[src/rtl/video_types_pkg.sv]
// Shared LCD timing types: PPU mode encoding, default frame geometry, STAT source selects.
// Latency: n/a (types and constants only).
// Backpressure: n/a.
//
// Contents:
//   lcd_mode_e      PPU mode as seen on the STAT register (HBLANK=0 VBLANK=1 OAM_SCAN=2 XFER=3)
//   LCD_* params    default dot/line geometry of one frame
//   stat_sel_t      STAT interrupt source enables {lyc, oam, vblank, hblank}
package video_types;

    typedef enum logic [1:0] {
        LCD_HBLANK   = 2'd0,
        LCD_VBLANK   = 2'd1,
        LCD_OAM_SCAN = 2'd2,
        LCD_XFER     = 2'd3
    } lcd_mode_e;

    localparam int LCD_DOTS_PER_LINE = 456;
    localparam int LCD_OAM_DOTS      = 80;
    localparam int LCD_XFER_DOTS     = 172;
    localparam int LCD_VISIBLE_LINES = 144;
    localparam int LCD_TOTAL_LINES   = 154;

    typedef struct packed {
        logic lyc;
        logic oam;
        logic vblank;
        logic hblank;
    } stat_sel_t;

    // OAM is owned by the PPU while it scans sprites and while it pushes pixels.
    function automatic logic mode_owns_oam(lcd_mode_e m);
        return (m == LCD_OAM_SCAN) || (m == LCD_XFER);
    endfunction

endpackage

[src/rtl/lcd_stat_irq_gen.sv]
// STAT interrupt generator: ORs the enabled mode/LYC sources and pulses on the rising edge.
// Latency: outputs registered, one edge after the next-state mode/line presented by the sequencer.
// Backpressure: none; free-running pulse outputs, no handshake.
//
// Ports:
//   clk, reset        system clock, asynchronous active-high reset
//   enable_i          LCD enable; while low the condition history is cleared and no pulse issues
//   mode_nxt_i        mode the sequencer registers on this edge
//   ly_nxt_i          line the sequencer registers on this edge
//   lyc_i, stat_sel_i LY compare value and STAT source enables, sampled every cycle
//   stat_irq_o        one-cycle pulse on a rising STAT condition
//   lyc_match_o       registered ly==lyc
// Optional feature: LCD_LYC_IRQ_EN builds the LY compare; without it lyc_match_o is 0
// and the lyc source enable is ignored.
module lcd_stat_irq_gen
    import video_types::*;
(
    input  logic       clk,
    input  logic       reset,
    input  logic       enable_i,
    input  lcd_mode_e  mode_nxt_i,
    input  logic [7:0] ly_nxt_i,
    input  logic [7:0] lyc_i,
    input  logic [3:0] stat_sel_i,
    output logic       stat_irq_o,
    output logic       lyc_match_o
);

    stat_sel_t sel;
    logic      lyc_match_d;
    logic      lyc_term;
    logic      cond_d;
    logic      cond_q;
    logic      stat_irq_q;
    logic      lyc_match_q;

    assign sel = stat_sel_i;

`ifdef LCD_LYC_IRQ_EN
    // Compared against the line being entered so the match lines up with ly.
    assign lyc_match_d = (ly_nxt_i == lyc_i);
    assign lyc_term    = sel.lyc & lyc_match_d;
`else
    logic lyc_path_unused;
    assign lyc_path_unused = sel.lyc ^ (^lyc_i) ^ (^ly_nxt_i);
    assign lyc_match_d     = 1'b0;
    assign lyc_term        = 1'b0;
`endif

    assign cond_d = (sel.hblank & (mode_nxt_i == LCD_HBLANK))
                  | (sel.vblank & (mode_nxt_i == LCD_VBLANK))
                  | (sel.oam    & (mode_nxt_i == LCD_OAM_SCAN))
                  | lyc_term;

    // Edge detect gives STAT blocking: a condition that stays high across a
    // mode change (e.g. HBLANK straight into VBLANK) produces no second pulse.
    always_ff @(posedge clk or posedge reset) begin
        if (reset) begin
            cond_q      <= 1'b0;
            stat_irq_q  <= 1'b0;
            lyc_match_q <= 1'b0;
        end else begin
            cond_q      <= enable_i & cond_d;
            stat_irq_q  <= enable_i & cond_d & ~cond_q;
            lyc_match_q <= lyc_match_d;
        end
    end

    assign stat_irq_o  = stat_irq_q;
    assign lyc_match_o = lyc_match_q;

endmodule

[src/rtl/lcd_mode_sequencer.sv]
// LCD timing master: dot/line counters, PPU mode FSM, drawline strobe, vblank/STAT irqs, CPU access gates.
// Latency: every output is registered and reflects the dot/line position reached on that edge.
// Backpressure: none; the renderer must accept the one-cycle drawline strobe when it fires.
//
// Ports:
//   clk, reset           system clock, asynchronous active-high reset
//   lcd_enable           LCDC enable level; low holds position at line 0 dot 0 in HBLANK
//   stat_sel, lyc        STAT source enables {lyc,oam,vblank,hblank} and LY compare value
//   mode, ly             current PPU mode and line
//   drawline             one-cycle pulse on XFER entry: render line ly
//   render_complete      high throughout VBLANK
//   vblank_irq, stat_irq one-cycle interrupt pulses
//   lyc_match            ly==lyc (only with LCD_LYC_IRQ_EN, otherwise 0)
//   vram_cpu_ok          low in XFER
//   oam_cpu_ok           low in OAM_SCAN and XFER
// Optional feature: LCD_LYC_IRQ_EN enables the LY compare and its STAT source.
module lcd_mode_sequencer
    import video_types::*;
#(
    parameter int DOTS_PER_LINE = LCD_DOTS_PER_LINE,
    parameter int OAM_DOTS      = LCD_OAM_DOTS,
    parameter int XFER_DOTS     = LCD_XFER_DOTS,
    parameter int VISIBLE_LINES = LCD_VISIBLE_LINES,
    parameter int TOTAL_LINES   = LCD_TOTAL_LINES
) (
    input  logic       clk,
    input  logic       reset,
    input  logic       lcd_enable,
    input  logic [3:0] stat_sel,
    input  logic [7:0] lyc,
    output logic [1:0] mode,
    output logic [7:0] ly,
    output logic       drawline,
    output logic       render_complete,
    output logic       vblank_irq,
    output logic       stat_irq,
    output logic       lyc_match,
    output logic       vram_cpu_ok,
    output logic       oam_cpu_ok
);

    localparam logic [8:0] DOT_LAST = 9'(DOTS_PER_LINE - 1);
    localparam logic [8:0] DOT_XFER = 9'(OAM_DOTS);
    localparam logic [8:0] DOT_HBL  = 9'(OAM_DOTS + XFER_DOTS);
    localparam logic [7:0] LY_LAST  = 8'(TOTAL_LINES - 1);
    localparam logic [7:0] LY_VBL   = 8'(VISIBLE_LINES);

    logic       en_q;
    logic [8:0] dot_q, dot_d;
    logic [7:0] ly_q, ly_d;
    lcd_mode_e  mode_q, mode_d;
    logic       drawline_q;
    logic       vblank_irq_q;
    logic       render_complete_q;
    logic       vram_ok_q;
    logic       oam_ok_q;
    logic       running;
    logic       last_dot;

    // running: enabled now and on the previous edge; the first enabled edge
    // only establishes line 0 dot 0 in OAM_SCAN.
    assign running  = lcd_enable & en_q;
    assign last_dot = (dot_q == DOT_LAST);

    always_comb begin
        dot_d  = 9'd0;
        ly_d   = 8'd0;
        mode_d = LCD_HBLANK;
        if (lcd_enable && !en_q) begin
            mode_d = LCD_OAM_SCAN;
        end else if (running) begin
            dot_d  = last_dot ? 9'd0 : dot_q + 9'd1;
            ly_d   = !last_dot ? ly_q : ((ly_q == LY_LAST) ? 8'd0 : ly_q + 8'd1);
            mode_d = mode_q;
            unique case (mode_q)
                LCD_OAM_SCAN: if (dot_d == DOT_XFER) mode_d = LCD_XFER;
                LCD_XFER:     if (dot_d == DOT_HBL)  mode_d = LCD_HBLANK;
                LCD_HBLANK:   if (last_dot)          mode_d = (ly_d == LY_VBL) ? LCD_VBLANK : LCD_OAM_SCAN;
                LCD_VBLANK:   if (last_dot && ly_q == LY_LAST) mode_d = LCD_OAM_SCAN;
            endcase
        end
    end

    always_ff @(posedge clk or posedge reset) begin
        if (reset) begin
            en_q              <= 1'b0;
            dot_q             <= 9'd0;
            ly_q              <= 8'd0;
            mode_q            <= LCD_HBLANK;
            drawline_q        <= 1'b0;
            vblank_irq_q      <= 1'b0;
            render_complete_q <= 1'b0;
            vram_ok_q         <= 1'b1;
            oam_ok_q          <= 1'b1;
        end else begin
            en_q              <= lcd_enable;
            dot_q             <= dot_d;
            ly_q              <= ly_d;
            mode_q            <= mode_d;
            drawline_q        <= running && (mode_q == LCD_OAM_SCAN) && (mode_d == LCD_XFER);
            vblank_irq_q      <= running && (mode_q != LCD_VBLANK) && (mode_d == LCD_VBLANK);
            render_complete_q <= (mode_d == LCD_VBLANK);
            vram_ok_q         <= (mode_d != LCD_XFER);
            oam_ok_q          <= !mode_owns_oam(mode_d);
        end
    end

    lcd_stat_irq_gen u_stat (
        .clk        (clk),
        .reset      (reset),
        .enable_i   (lcd_enable),
        .mode_nxt_i (mode_d),
        .ly_nxt_i   (ly_d),
        .lyc_i      (lyc),
        .stat_sel_i (stat_sel),
        .stat_irq_o (stat_irq),
        .lyc_match_o(lyc_match)
    );

    assign mode            = mode_q;
    assign ly              = ly_q;
    assign drawline        = drawline_q;
    assign render_complete = render_complete_q;
    assign vblank_irq      = vblank_irq_q;
    assign vram_cpu_ok     = vram_ok_q;
    assign oam_cpu_ok      = oam_ok_q;

endmodule

[config.mk]
export PLATFORM = asap7
export DESIGN_NAME = lcd_mode_sequencer
export DESIGN_NICKNAME = d
export VERILOG_FILES = /design/src/rtl/video_types_pkg.sv /design/src/rtl/lcd_stat_irq_gen.sv /design/src/rtl/lcd_mode_sequencer.sv
export SDC_FILE = /design/constraint.sdc
export NUM_CORES = 1
export LEC_CHECK = 0
export BUFFER_PORTS_ARGS = -buffer_cell BUFx2_ASAP7_75t_R
export CAP_MARGIN = 5
export CORE_ASPECT_RATIO = 0.7
export CORE_MARGIN = 1.2
export CORE_UTILIZATION = 51
export CORNER = WC
export CTS_CLUSTER_SIZE = 28
export DETAILED_ROUTE_END_ITERATION = 10
export PLACE_DENSITY = 0.85
export SYNTH_ARGS = -nofsm -noshare
export SYNTH_HDL_FRONTEND = slang
export SYNTH_SLANG_ARGS = --single-unit
[constraint.sdc]
# times in ps, capacitances in fF
create_clock -name clk -period 590 [get_ports clk]
set_clock_uncertainty 5 [all_clocks]
set_input_delay 118 -clock clk [delete_from_list [all_inputs] [get_ports clk]]
set_output_delay 118 -clock clk [all_outputs]
set_load 1 [all_outputs]
* Yosys cells after proc, flatten, opt, wreduce, memory -nomap -nowiden
Index checks and enable logic that the tools add are counted.
Operators by class: $add $sub $neg 2, multipliers 0, div/mod/pow operators 0, magnitude comparators 0, equal/unequal tests 13, shifts and indexed selects 0, mux-type cells 15, bitwise logic cells 9, reductions and logical operators 11
Operators by type and width (count):
- $mux 8 | 4
- $mux 9 | 3
- $eq 8x8->1 const B | 2
- $mux 2 | 7
- $add 9x1->9 const B | 1
- $eq 9x7->1 const B | 1
- $eq 9x8->1 const B | 1
- $eq 9x9->1 const B | 1
- $add 8x1->8 const B | 1
- $eq 2x2->1 const B | 4
- $pmux 2 s4 | 1
- $and 1x1->1 | 6
- $logic_and 1x1->1 | 6
- $eq 2x1->1 const B | 2
- $logic_not 2->1 | 2
- $logic_not 1->1 | 2
- $ne 2x1->1 const B | 1
- $ne 2x2->1 const B | 1
- $or 1x1->1 | 2
- $logic_or 1x1->1 | 1
- $not 1->1 | 1
Word-level totals: flip-flop bits (word level) 27, latch bits 0, bits in writable memories 0, bits in read-only memories 0, input bits 15, output and inout bits 17, word-level logic and storage cells 61, memories 0

* Longest topological paths before layout
Gate-level depths: netlist of the first run.
depth after elaboration 15, depth in mapped cells 12, gate-level depth less buffers 9

* Cells and area by module
Synthesis of the first run repeated with hierarchy kept, for this count alone.
Second synthesis, totals: cells, all modules 173, area total of the unflattened synthesis 23.445 um2
Modules (own cells, without submodules):
- lcd_mode_sequencer | times used 1, cells an instance 157, area an instance 21.651 um2, sequential area each 9.477 um2
- lcd_stat_irq_gen | times used 1, cells an instance 16, area an instance 1.793 um2, sequential area each 0.758 um2

* Worst setup path before layout of the first run
No wires, ideal clock.
path kind reg2reg, start register dot_q[1], end register u_stat.stat_irq_q (netlist: u_stat.stat_irq_o), library setup time 34.0 ps, arrival 595.6 ps, required time 551.0 ps, path slack -44.6 ps, cell stages (with the launch flop) 11, path buffers 2, clock period less this slack 634.6 ps, cell sequence DFFASRHQNx1 OR3x1 BUFx6f OR5x1 BUFx6f OR4x1 AND3x1 OR5x1 AOI21x1 OA211x2 OA21x2
On the way: longest elaborated chain between the ends 14, elaborated cells between the ends (all ways) 26, those cells by class 1 x add/sub; 6 x eq/ne; 10 x mux; 7 x bitwise; 2 x reduce/logical
RTL lines:
- start, declared | RTL line lcd_mode_sequencer.sv:49 | logic [8:0] dot_q, dot_d;
- start signal, assigned | RTL line lcd_mode_sequencer.sv:97 | dot_q <= dot_d;
- branches (longest 5 deep; another with $add 9x1->9)
- $pmux 2 s4 * | RTL line lcd_mode_sequencer.sv:75 | unique case (mode_q)
- $mux 2 * | RTL line lcd_mode_sequencer.sv:71 | end else if (running) begin
- $mux 2 * | RTL line lcd_mode_sequencer.sv:69 | if (lcd_enable && !en_q) begin
- $eq 2x1->1 / $logic_not 2->1 (equally long branches) | RTL line lcd_stat_irq_gen.sv:51, lcd_stat_irq_gen.sv:50
- $and 1x1->1 (on tied branches) | RTL line lcd_stat_irq_gen.sv:51, lcd_stat_irq_gen.sv:50
- $or 1x1->1 | RTL line lcd_stat_irq_gen.sv:51 | | (sel.vblank & (mode_nxt_i == LCD_VBLANK))
- $or 1x1->1 * | RTL line lcd_stat_irq_gen.sv:52 | | (sel.oam & (mode_nxt_i == LCD_OAM_SCAN))
- $and 1x1->1 * (2 in a row) | RTL line lcd_stat_irq_gen.sv:64 | stat_irq_q <= enable_i & cond_d & ~cond_q;
- end signal, assigned | RTL line lcd_stat_irq_gen.sv:64
- end, declared | RTL line lcd_stat_irq_gen.sv:34 | logic stat_irq_q;
Mark *: on every way between the ends.

* Worst setup path in the final report of the first run
Ends and elaborated chain as after synthesis.

==> flow_summary_export.csv, run 1 <==
group,metric,value,unit
route,wl_m4,49,µm
route,vias,1850,
finish,antenna_cells,0,
route,drt-pass1-iter-count,4,
timing,timing.slew.headroom,0.322,
pwr,power_leakage,340,nW
clock_network,root_buffer,"BUFx2",
critical_path,critPathKind,"flop to flop",
timing,finalCriticalPeriod,588,ps
finish,fin_util,0.645,
timing,tightest_slew,217,ps
pwr,ir_drop,0.828,mV
route,drt_iter0_drc,31,
timing,holdWs,37.6,ps
global_route,grt_pass1_wl,745,µm
route,routedWlPerCell,1.58,µm
finish,design_area,30.6,µm²
finish,fin_cells,290,
floorplanning,die_area,89.7,µm²
floorplanning,core_area,47.5,µm²
timing,grt_setup_unrepaired,"yes",
yosys,synthArstFlopShare,1.00,
yosys,postSynthCellCount,183,
floorplanning,num_rows,21,
yosys,synthTopCellsByArea,"DFFASRHQNx1 (40%), AND2x2 (5.9%), INVx1 (4.3%), AND3x1 (3.8%), XNOR2x2 (3.8%)",
pwr,finalPower,0.0521,mW
global_route,track_usage,0.0638,
finish,layout-drive-gt1-share,0.363,
floorplanning,die_y,8.29,µm
finish,multi_input_area,13.3,µm²
route,drt-total-wl,459,µm
flow_run,cap_violations,0,
yosys,ys.flop_type,"DFFASRHQNx1",
critical_path,cp.required,637,ps
route,drc,0,
critical_path,worstSetupStartpointType,"flop",
route,wl_m2,186,µm
place,dp.cells,284,
critical_path,crit_fanout,7,
timing,setup_viol,0,
finish,nFillCells,268,
place,port_buffers,21,
route,wl_m3,212,µm
critical_path,endpoint_kind,"flop",
global_route,gr-total-overflow,0,
route,routed_via_density,6.38,
floorplanning,start_util,0.533,
yosys,synth_top_cell_by_area,"DFFASRHQNx1",
yosys,syn-cell-area,25.3,µm²
global_route,grt_pass1_vias,1700,
yosys,post-synth-top-count-cell,"DFFASRHQNx1",
global_route,grt_max_degree,19,
clock_network,clkTransAtPathRegs,68,ps
yosys,ys_ff_latch,27,
pwr,pwr_density_cell,1700,nW/µm²
finish,final_nets,264,
yosys,synth_common_cells,"DFFASRHQNx1 (27), INVx1 (25), AND2x2 (17)",
min_path,min_path_type,"input pin to flop",
clock_network,cts_max_level,1,
timing,slew_viol_final,0,
clock_network,clock_latency,76,ps
clock_network,clockBufferDepth,2,
timing,finalHoldViolations,0,
finish,syn_to_final_growth,21.1,%
place,hpwl,368,µm
timing,max_freq,1.70,GHz
yosys,synth_top_area_share,0.405,
run_status,status,"complete, no violations",
yosys,yosysWarnings,1,
route,postRouteAntennaNets,0,
clock_network,cts_tree,"done",
clock_network,cts.sinks,27,
yosys,yosysSeqAreaShare,0.405,
clock_network,cts_buffers,3,
yosys,synth.distinct_cells,36,
timing,period_share,0.997,
finish,register_area,10.2,µm²
place,placed_area,30.0,µm²
floorplanning,die_w,10.8,µm
critical_path,arrival,635,ps
place,gp_congestion,0.578,
floorplanning,io_pins,32,
yosys,avgSynthCellArea,0.138,µm²
## power breakdown
group	leakage, nW	internal [mW]	switching (mW)
logic	283	0.00285	0.00461
clock network	3.77	0.00540	0.0122
registers	52.8	0.0262	0.000420
## metrics by stage
step	setup TNS, ps	setup slack, ps
floorplan	-126	-37.0
detailed placement	0	7.40
finish	0	1.69
global placement	0	10.8
global route	-22.9	-12.9
CTS	-1.17	-1.17
## flip-flops by register name (all words and copies together) (netlist names)
name and flops:
oam_cpu_ok 1, render_complete 1, mode 2, drawline 1, vram_cpu_ok 1, u_stat.stat_irq_o 1
en_q 1, vblank_irq 1, u_stat.cond_q 1, ly 8, dot_q 9
## metal layers
metal	global-route usage	part of all wire	vias up
M1	-	-	731
M2	0.149	0.41	996
M3	0.129	0.46	109
M4	0.0217	0.11	14
M5	0.0115	0.024	0
M6	0	0	0
M7	0	0	-
## placed cells by master, fill, tap and decap left out, types with 3 or more instances in the layout
cell	netlist	routed
INVx1	25	25
NOR3x1	3	3
AND5x1	4	3
OAI21x1	3	3
AO21x1	6	6
NOR2x1	6	6
DFFASRHQNx1	27	27
OR3x1	10	10
AND4x1	7	6
OR2x2	7	7
XNOR2x2	6	6
OR4x1	8	8
NAND2x1	7	7
AND3x1	11	11
AND2x2	17	16
TIEHIx1	1	27
BUFx2	4	43
OR5x1	6	6
AOI21x1	3	3
## kinds of logic after synthesis
group	Yosys count	synth area share
AND/OR/NAND/NOR	88	0.339
buffers and inverters	34	0.0767
flip-flops	27	0.405
AO/OA/AOI/OAI	24	0.125
XOR/XNOR	8	0.0513
other	2	0.00346
## worst max-delay path, stage by stage (launching register included)
cell and delay, ps:
DFFASRHQNx1 108, OR3x1 52, OR5x1 101, OR5x1 88, AND3x1 31, OR5x1 76, AOI21x1 25, OA211x2 43
OA21x2 32
## repair_timing
item,CTS,global route
setup buffers,1,1
setup endpoints to repair,2,3
pin swaps,3,2
gates resized for setup,1,2
hold buffers,0,0
gates cloned,0,0
## worst paths after layout
path / from / end / slack (ps) / cells after the start
min reg2reg: u_stat.cond_q / u_stat.stat_irq_o / 85 / 1
max reg2reg: dot_q[1] / u_stat.stat_irq_o / 2 / 8
min: lcd_enable / en_q / 38 / 1
max in group asynchronous: reset / dot_q[5] / 357 / 3
max: dot_q[1] / u_stat.stat_irq_o / 2 / 8
min in group asynchronous: reset / u_stat.cond_q / 79 / 2
## area by class of cell
type,instances,share of cell area
Clock buffer,4,0.00952
Inverter,27,0.0395
Multi-Input combinational cell,120,0.433
Sequential cell,27,0.334
Tap cell,42,0.0400
Tie cell,28,0.0400
Timing Repair Buffer,42,0.103
Power figures use the tool's default switching activity.
==> inputs of run 2 (changes only) <==
--- a/config.mk
+++ b/config.mk
@@ -14,6 +14,9 @@
 export CTS_CLUSTER_SIZE = 28
 export DETAILED_ROUTE_END_ITERATION = 10
 export PLACE_DENSITY = 0.85
+export REMOVE_ABC_BUFFERS = 1
+export SKIP_CTS_REPAIR_TIMING = 1
+export SLEW_MARGIN = 10
 export SYNTH_ARGS = -nofsm -noshare
 export SYNTH_HDL_FRONTEND = slang
 export SYNTH_SLANG_ARGS = --single-unit
==> run 2 against run 1 <==
Effect of this change: the run now ends with setup timing unresolved; register-to-register slack got worse by 8 ps; fmax fell by 1.4%; non-clock buffer count rose by 2; critical endpoint unchanged.
==> flow_summary_export.csv, run 2 (synthesis results as in run 1) <==
group,metric,value,unit
critical_path,endpoint_kind,"flop",
floorplanning,die_w,10.8,µm
pwr,pwr_density_cell,1840,nW/µm²
clock_network,root_buffer,"BUFx2",
timing,period_share,1.01,
critical_path,crit_fanout,7,
critical_path,worstSetupStartpointType,"flop",
place,hpwl,381,µm
route,routed_via_density,6.39,
route,wl_m2,199,µm
route,drt_iter0_drc,28,
floorplanning,io_pins,32,
critical_path,r2r-start,"dot_q[0]",
clock_network,cts_max_level,1,
finish,design_area,30.8,µm²
floorplanning,die_y,8.29,µm
clock_network,clock_latency,77,ps
route,wl_m3,231,µm
timing,setup_ws,-6.68,ps
floorplanning,num_rows,21,
place,placed_area,30.0,µm²
min_path,min_path_type,"input pin to flop",
global_route,grt_pass1_vias,1732,
timing,finalCriticalPeriod,597,ps
finish,layout_common_cells,"BUFx2 (45), DFFASRHQNx1 (27), TIEHIx1 (27)",
run_status,status,"complete, but fails checks",
timing,tightest_slew,143,ps
clock_network,cts_buffers,3,
route,drc,0,
clock_network,clockBufferDepth,2,
timing,max_freq,1.68,GHz
finish,syn_to_final_growth,21.9,%
finish,final_nets,266,
finish,layout-drive-gt1-share,0.368,
finish,final_common_cell,"BUFx2",
critical_path,cp.required,646,ps
timing,finalHoldViolations,0,
critical_path,critPathKind,"flop to flop",
global_route,grt_max_degree,19,
clock_network,cts.sinks,27,
critical_path,arrival,653,ps
route,drt-total-wl,488,µm
route,drt-pass1-iter-count,3,
critical_path,r2r_setup_slack,-7,ps
flow_run,cap_violations,0,
finish,fin_cells,292,
place,dpl_worst_slack,-2.48,ps
place,gp_congestion,0.522,
finish,antenna_cells,0,
timing,setup_viol,3,
finish,regMostFlops,"dot_q",
critical_path,reg2regPathDepth,8,
clock_network,cts_tree,"done",
floorplanning,die_area,89.7,µm²
run_status,violations,"setup timing",
timing,holdWs,35.1,ps
place,port_buffers,21,
critical_path,reg2reg_to,"u_stat.stat_irq_o",
global_route,gr-total-overflow,0,
route,vias,1866,
timing,timing.slew.headroom,0.554,
global_route,grt_pass1_wl,784,µm
finish,largest_register_ffs,9,
floorplanning,core_area,47.5,µm²
min_path,hold_start,"lcd_enable",
timing,grt_setup_unrepaired,"yes",
place,dp.cells,286,
floorplanning,start_util,0.533,
global_route,track_usage,0.0677,
route,wl_m4,52,µm
route,postRouteAntennaNets,0,
route,routedWlPerCell,1.67,µm
timing,slew_viol_final,0,
pwr,power_leakage,342,nW
critical_path,startpoint,"dot_q[0]",
critical_path,crit_end,"u_stat.stat_irq_o",
pwr,ir_drop,1.22,mV
clock_network,clkTransAtPathRegs,72,ps
[run 2: report_power, final]
group          switching (mW)  internal [mW]  total (mW)  leakage, nW
Combinational         0.00461        0.00274     0.00763          282
Sequential           0.000448         0.0262      0.0267         52.8
Clock                  0.0126        0.00973      0.0224         7.07
[run 2: how the worst min path moves through the flow]
stage | slack [ps] | cells after the start | end
finish | 35 | 1 | en_q
global route | 27 | 1 | en_q
CTS | 32 | 1 | en_q
detailed placement | 87 | 1 | u_stat.stat_irq_o
global placement | 87 | 1 | u_stat.stat_irq_o
floorplan | 83 | 1 | u_stat.stat_irq_o
[run 2: layer usage]
layer	global-route usage	vias up	share of wire
M7	0	-	0
M5	0.00862	0	0.010
M1	-	736	-
M6	0	0	0
M4	0.0235	6	0.11
M3	0.133	96	0.47
M2	0.165	1028	0.41
[run 2: per-stage QoR]
step	TNS (ps)	util	power (mW)
after floorplan	-377	-	0.0330
after global placement	-3.80	0.632	0.0350
after detailed placement	-2.48	0.632	0.0351
after CTS	-28.4	0.641	0.0571
after global routing	-60.7	0.649	0.0591
final	-18.9	0.649	0.0567
[run 2: layout make-up]
type,count,area [µm²]
Timing Repair Buffer,44,3.24
Tap cell,42,1.22
Sequential cell,27,10.2
Fill cell,266,16.6
Clock buffer,4,0.423
Tie cell,28,1.22
Multi-Input combinational cell,120,13.3
Inverter,27,1.21
[run 2: critical path: stages (launching register included)]
cell and delay [ps]:
DFFASRHQNx1 110, OR3x1 55, OR5x1 103, OR5x1 91, AND3x1 33, OR5x1 84
AOI21x1 24, OA211x2 44, OA21x2 31
==> inputs of run 3 (changes only) <==
--- a/config.mk
+++ b/config.mk
@@ -5,14 +5,14 @@
 export SDC_FILE = /design/constraint.sdc
 export NUM_CORES = 1
 export LEC_CHECK = 0
-export BUFFER_PORTS_ARGS = -buffer_cell BUFx2_ASAP7_75t_R
 export CAP_MARGIN = 5
 export CORE_ASPECT_RATIO = 0.7
 export CORE_MARGIN = 1.2
-export CORE_UTILIZATION = 51
+export CORE_UTILIZATION = 56
 export CORNER = WC
 export CTS_CLUSTER_SIZE = 28
 export DETAILED_ROUTE_END_ITERATION = 10
+export DONT_BUFFER_PORTS = 1
 export PLACE_DENSITY = 0.85
 export REMOVE_ABC_BUFFERS = 1
 export SKIP_CTS_REPAIR_TIMING = 1
==> run 3 against run 2 <==
Effect of this change: power down 9.2%; the flow still finishes with violations (setup timing); highest routed layer unchanged; clock-buffer cell count shrank 1; fmax fell by 0.97%; hold slack lost 15 ps.
==> flow_summary_export.csv, run 3 (synthesis results as in run 1) <==
group,metric,value,unit
run_status,status,"complete, but fails checks",
run_status,violations,"setup timing",
floorplanning,core_area,42.9,µm²
critical_path,r2r-start,"dot_q[1]",
critical_path,startpoint,"dot_q[1]",
timing,period_share,1.02,
timing,grt_setup_unrepaired,"yes",
timing,setup_viol,3,
route,drt_iter0_drc,36,
critical_path,worstSetupStartpointType,"flop",
critical_path,worstPathCellList,"OR3x1 > OR5x1 > BUFx3 > AO21x1 > AND2x2 > OR5x1 > AOI21x1 > OA211x2 > OA21x2",
finish,layout-drive-gt1-share,0.312,
finish,design_area,29.1,µm²
place,gp_congestion,0.581,
route,drc,0,
critical_path,arrival,655,ps
min_path,min_path_type,"input pin to flop",
route,postRouteAntennaNets,0,
floorplanning,die_area,83.7,µm²
place,dp.cells,265,
clock_network,cts.sinks,27,
critical_path,crit_end,"u_stat.stat_irq_o",
place,port_buffers,0,
pwr,intPower,0.0332,mW
timing,timing.slew.headroom,0.385,
timing,holdWs,20.1,ps
timing,slew_viol_final,0,
finish,fin_util,0.678,
pwr,ir_drop,1.06,mV
timing,finalHoldViolations,0,
clock_network,cts_tree,"done",
place,hpwl,370,µm
timing,finalCriticalPeriod,603,ps
floorplanning,die_y,8.02,µm
critical_path,endpoint_kind,"flop",
floorplanning,die_w,10.4,µm
finish,regMostFlops,"dot_q",
floorplanning,num_rows,20,
finish,final_nets,247,
clock_network,clock_latency,81,ps
pwr,power_leakage,304,nW
global_route,gr-total-overflow,0,
global_route,grt_max_degree,19,
clock_network,cts_buffers,3,
finish,layout_common_cells,"BUFx2 (27), DFFASRHQNx1 (27), TIEHIx1 (27)",
route,vias,1791,
pwr,p_clk_frac,0.353,
critical_path,reg2regPathDepth,9,
timing,tightest_slew,197,ps
critical_path,crit_top_cell,"OR5x1",
clock_network,clockBufferDepth,2,
floorplanning,io_pins,32,
route,routed_via_density,6.61,
finish,syn_to_final_growth,15.0,%
critical_path,critPathKind,"flop to flop",
clock_network,cts_max_level,1,
pwr,power_frac_comb,0.128,
critical_path,crit_fanout,7,
route,drt-pass1-iter-count,4,
floorplanning,start_util,0.590,
critical_path,reg2reg_to,"u_stat.stat_irq_o",
clock_network,root_buffer,"BUFx2",
route,routedWlPerCell,1.71,µm
finish,largest_register_ffs,9,
timing,fin_setup_tns,-33.0,ps
global_route,grt_pass1_vias,1583,
critical_path,r2r_setup_slack,-13,ps
pwr,pwr-share-seq,0.518,
critical_path,cp_slowest_stage_delay,108,ps
pwr,pwr_density_cell,1770,nW/µm²
pwr,p_switching,0.0180,mW
place,placed_area,28.5,µm²
clock_network,clkTransAtPathRegs,70,ps
finish,antenna_cells,0,
finish,fin_cells,271,
global_route,grt_pass1_wl,758,µm
global_route,track_usage,0.0688,
finish,nFillCells,243,
critical_path,cp.required,642,ps
critical_path,crit_slowest_cell,"DFFASRHQNx1",
route,drt-total-wl,464,µm
pwr,p_sw_frac,0.349,
timing,setup_ws,-12.6,ps
flow_run,cap_violations,0,
timing,max_freq,1.66,GHz
[run 3: how the worst min path moves through the flow]
stage                        end           from  cells after the start  slack [ps]
2_1_floorplan  u_stat.stat_irq_o  u_stat.cond_q                      1          83
6_report                dot_q[1]     lcd_enable                      1          20
5_1_grt                     en_q     lcd_enable                      1          15
4_1_cts                     en_q     lcd_enable                      0          -8
3_3_place_gp   u_stat.stat_irq_o  u_stat.cond_q                      1          87
3_5_place_dp   u_stat.stat_irq_o  u_stat.cond_q                      1          86
[run 3: through the flow]
step | setup WS, ps | total power [mW]
after floorplan | -70.3 | 0.0330
after global placement | 0.918 | 0.0338
after detailed placement | -7.82 | 0.0339
after CTS | -16.4 | 0.0515
after global routing | -28.5 | 0.0532
final | -12.6 | 0.0515
[run 3: layout make-up]
type | count | area, µm² | area share
clock inverter | 1 | 0.0875 | 0.00301
multi-input combinational | 120 | 13.1 | 0.450
clock buffer | 3 | 0.219 | 0.00752
sequential | 27 | 10.2 | 0.352
timing repair buffer | 25 | 1.84 | 0.0632
tie | 28 | 1.22 | 0.0421
inverter | 27 | 1.21 | 0.0416
tap | 40 | 1.17 | 0.0401
[run 3: worst max-delay path: cells and delay by family (launching register included)]
family	cells	cell delay, ps
buffers and inverters	1	47
AND/OR/NAND/NOR	4	275
AO/OA/AOI/OAI	4	144
flip-flops	1	108
[run 3: power groups by stage]
stage | Clock, mW | Sequential (mW) | Combinational (mW)
finish | 0.0182 | 0.0267 | 0.00662
global route | 0.0194 | 0.0267 | 0.00708
CTS | 0.0184 | 0.0267 | 0.00638
detailed placement | 0 | 0.0276 | 0.00636
global placement | 0 | 0.0276 | 0.00628
floorplan | 0 | 0.0277 | 0.00526
[run 3: routing by layer]
layer  share of wire  routed length [µm]  track usage  up-vias
M1                 -                   -            -      698
M7                 0                   0            0        -
M3              0.47                 220        0.132      128
M6                 0                   0            0        0
M4              0.11                  50       0.0219       19
M2              0.39                 182        0.170      946
M5             0.024                  11       0.0124        0
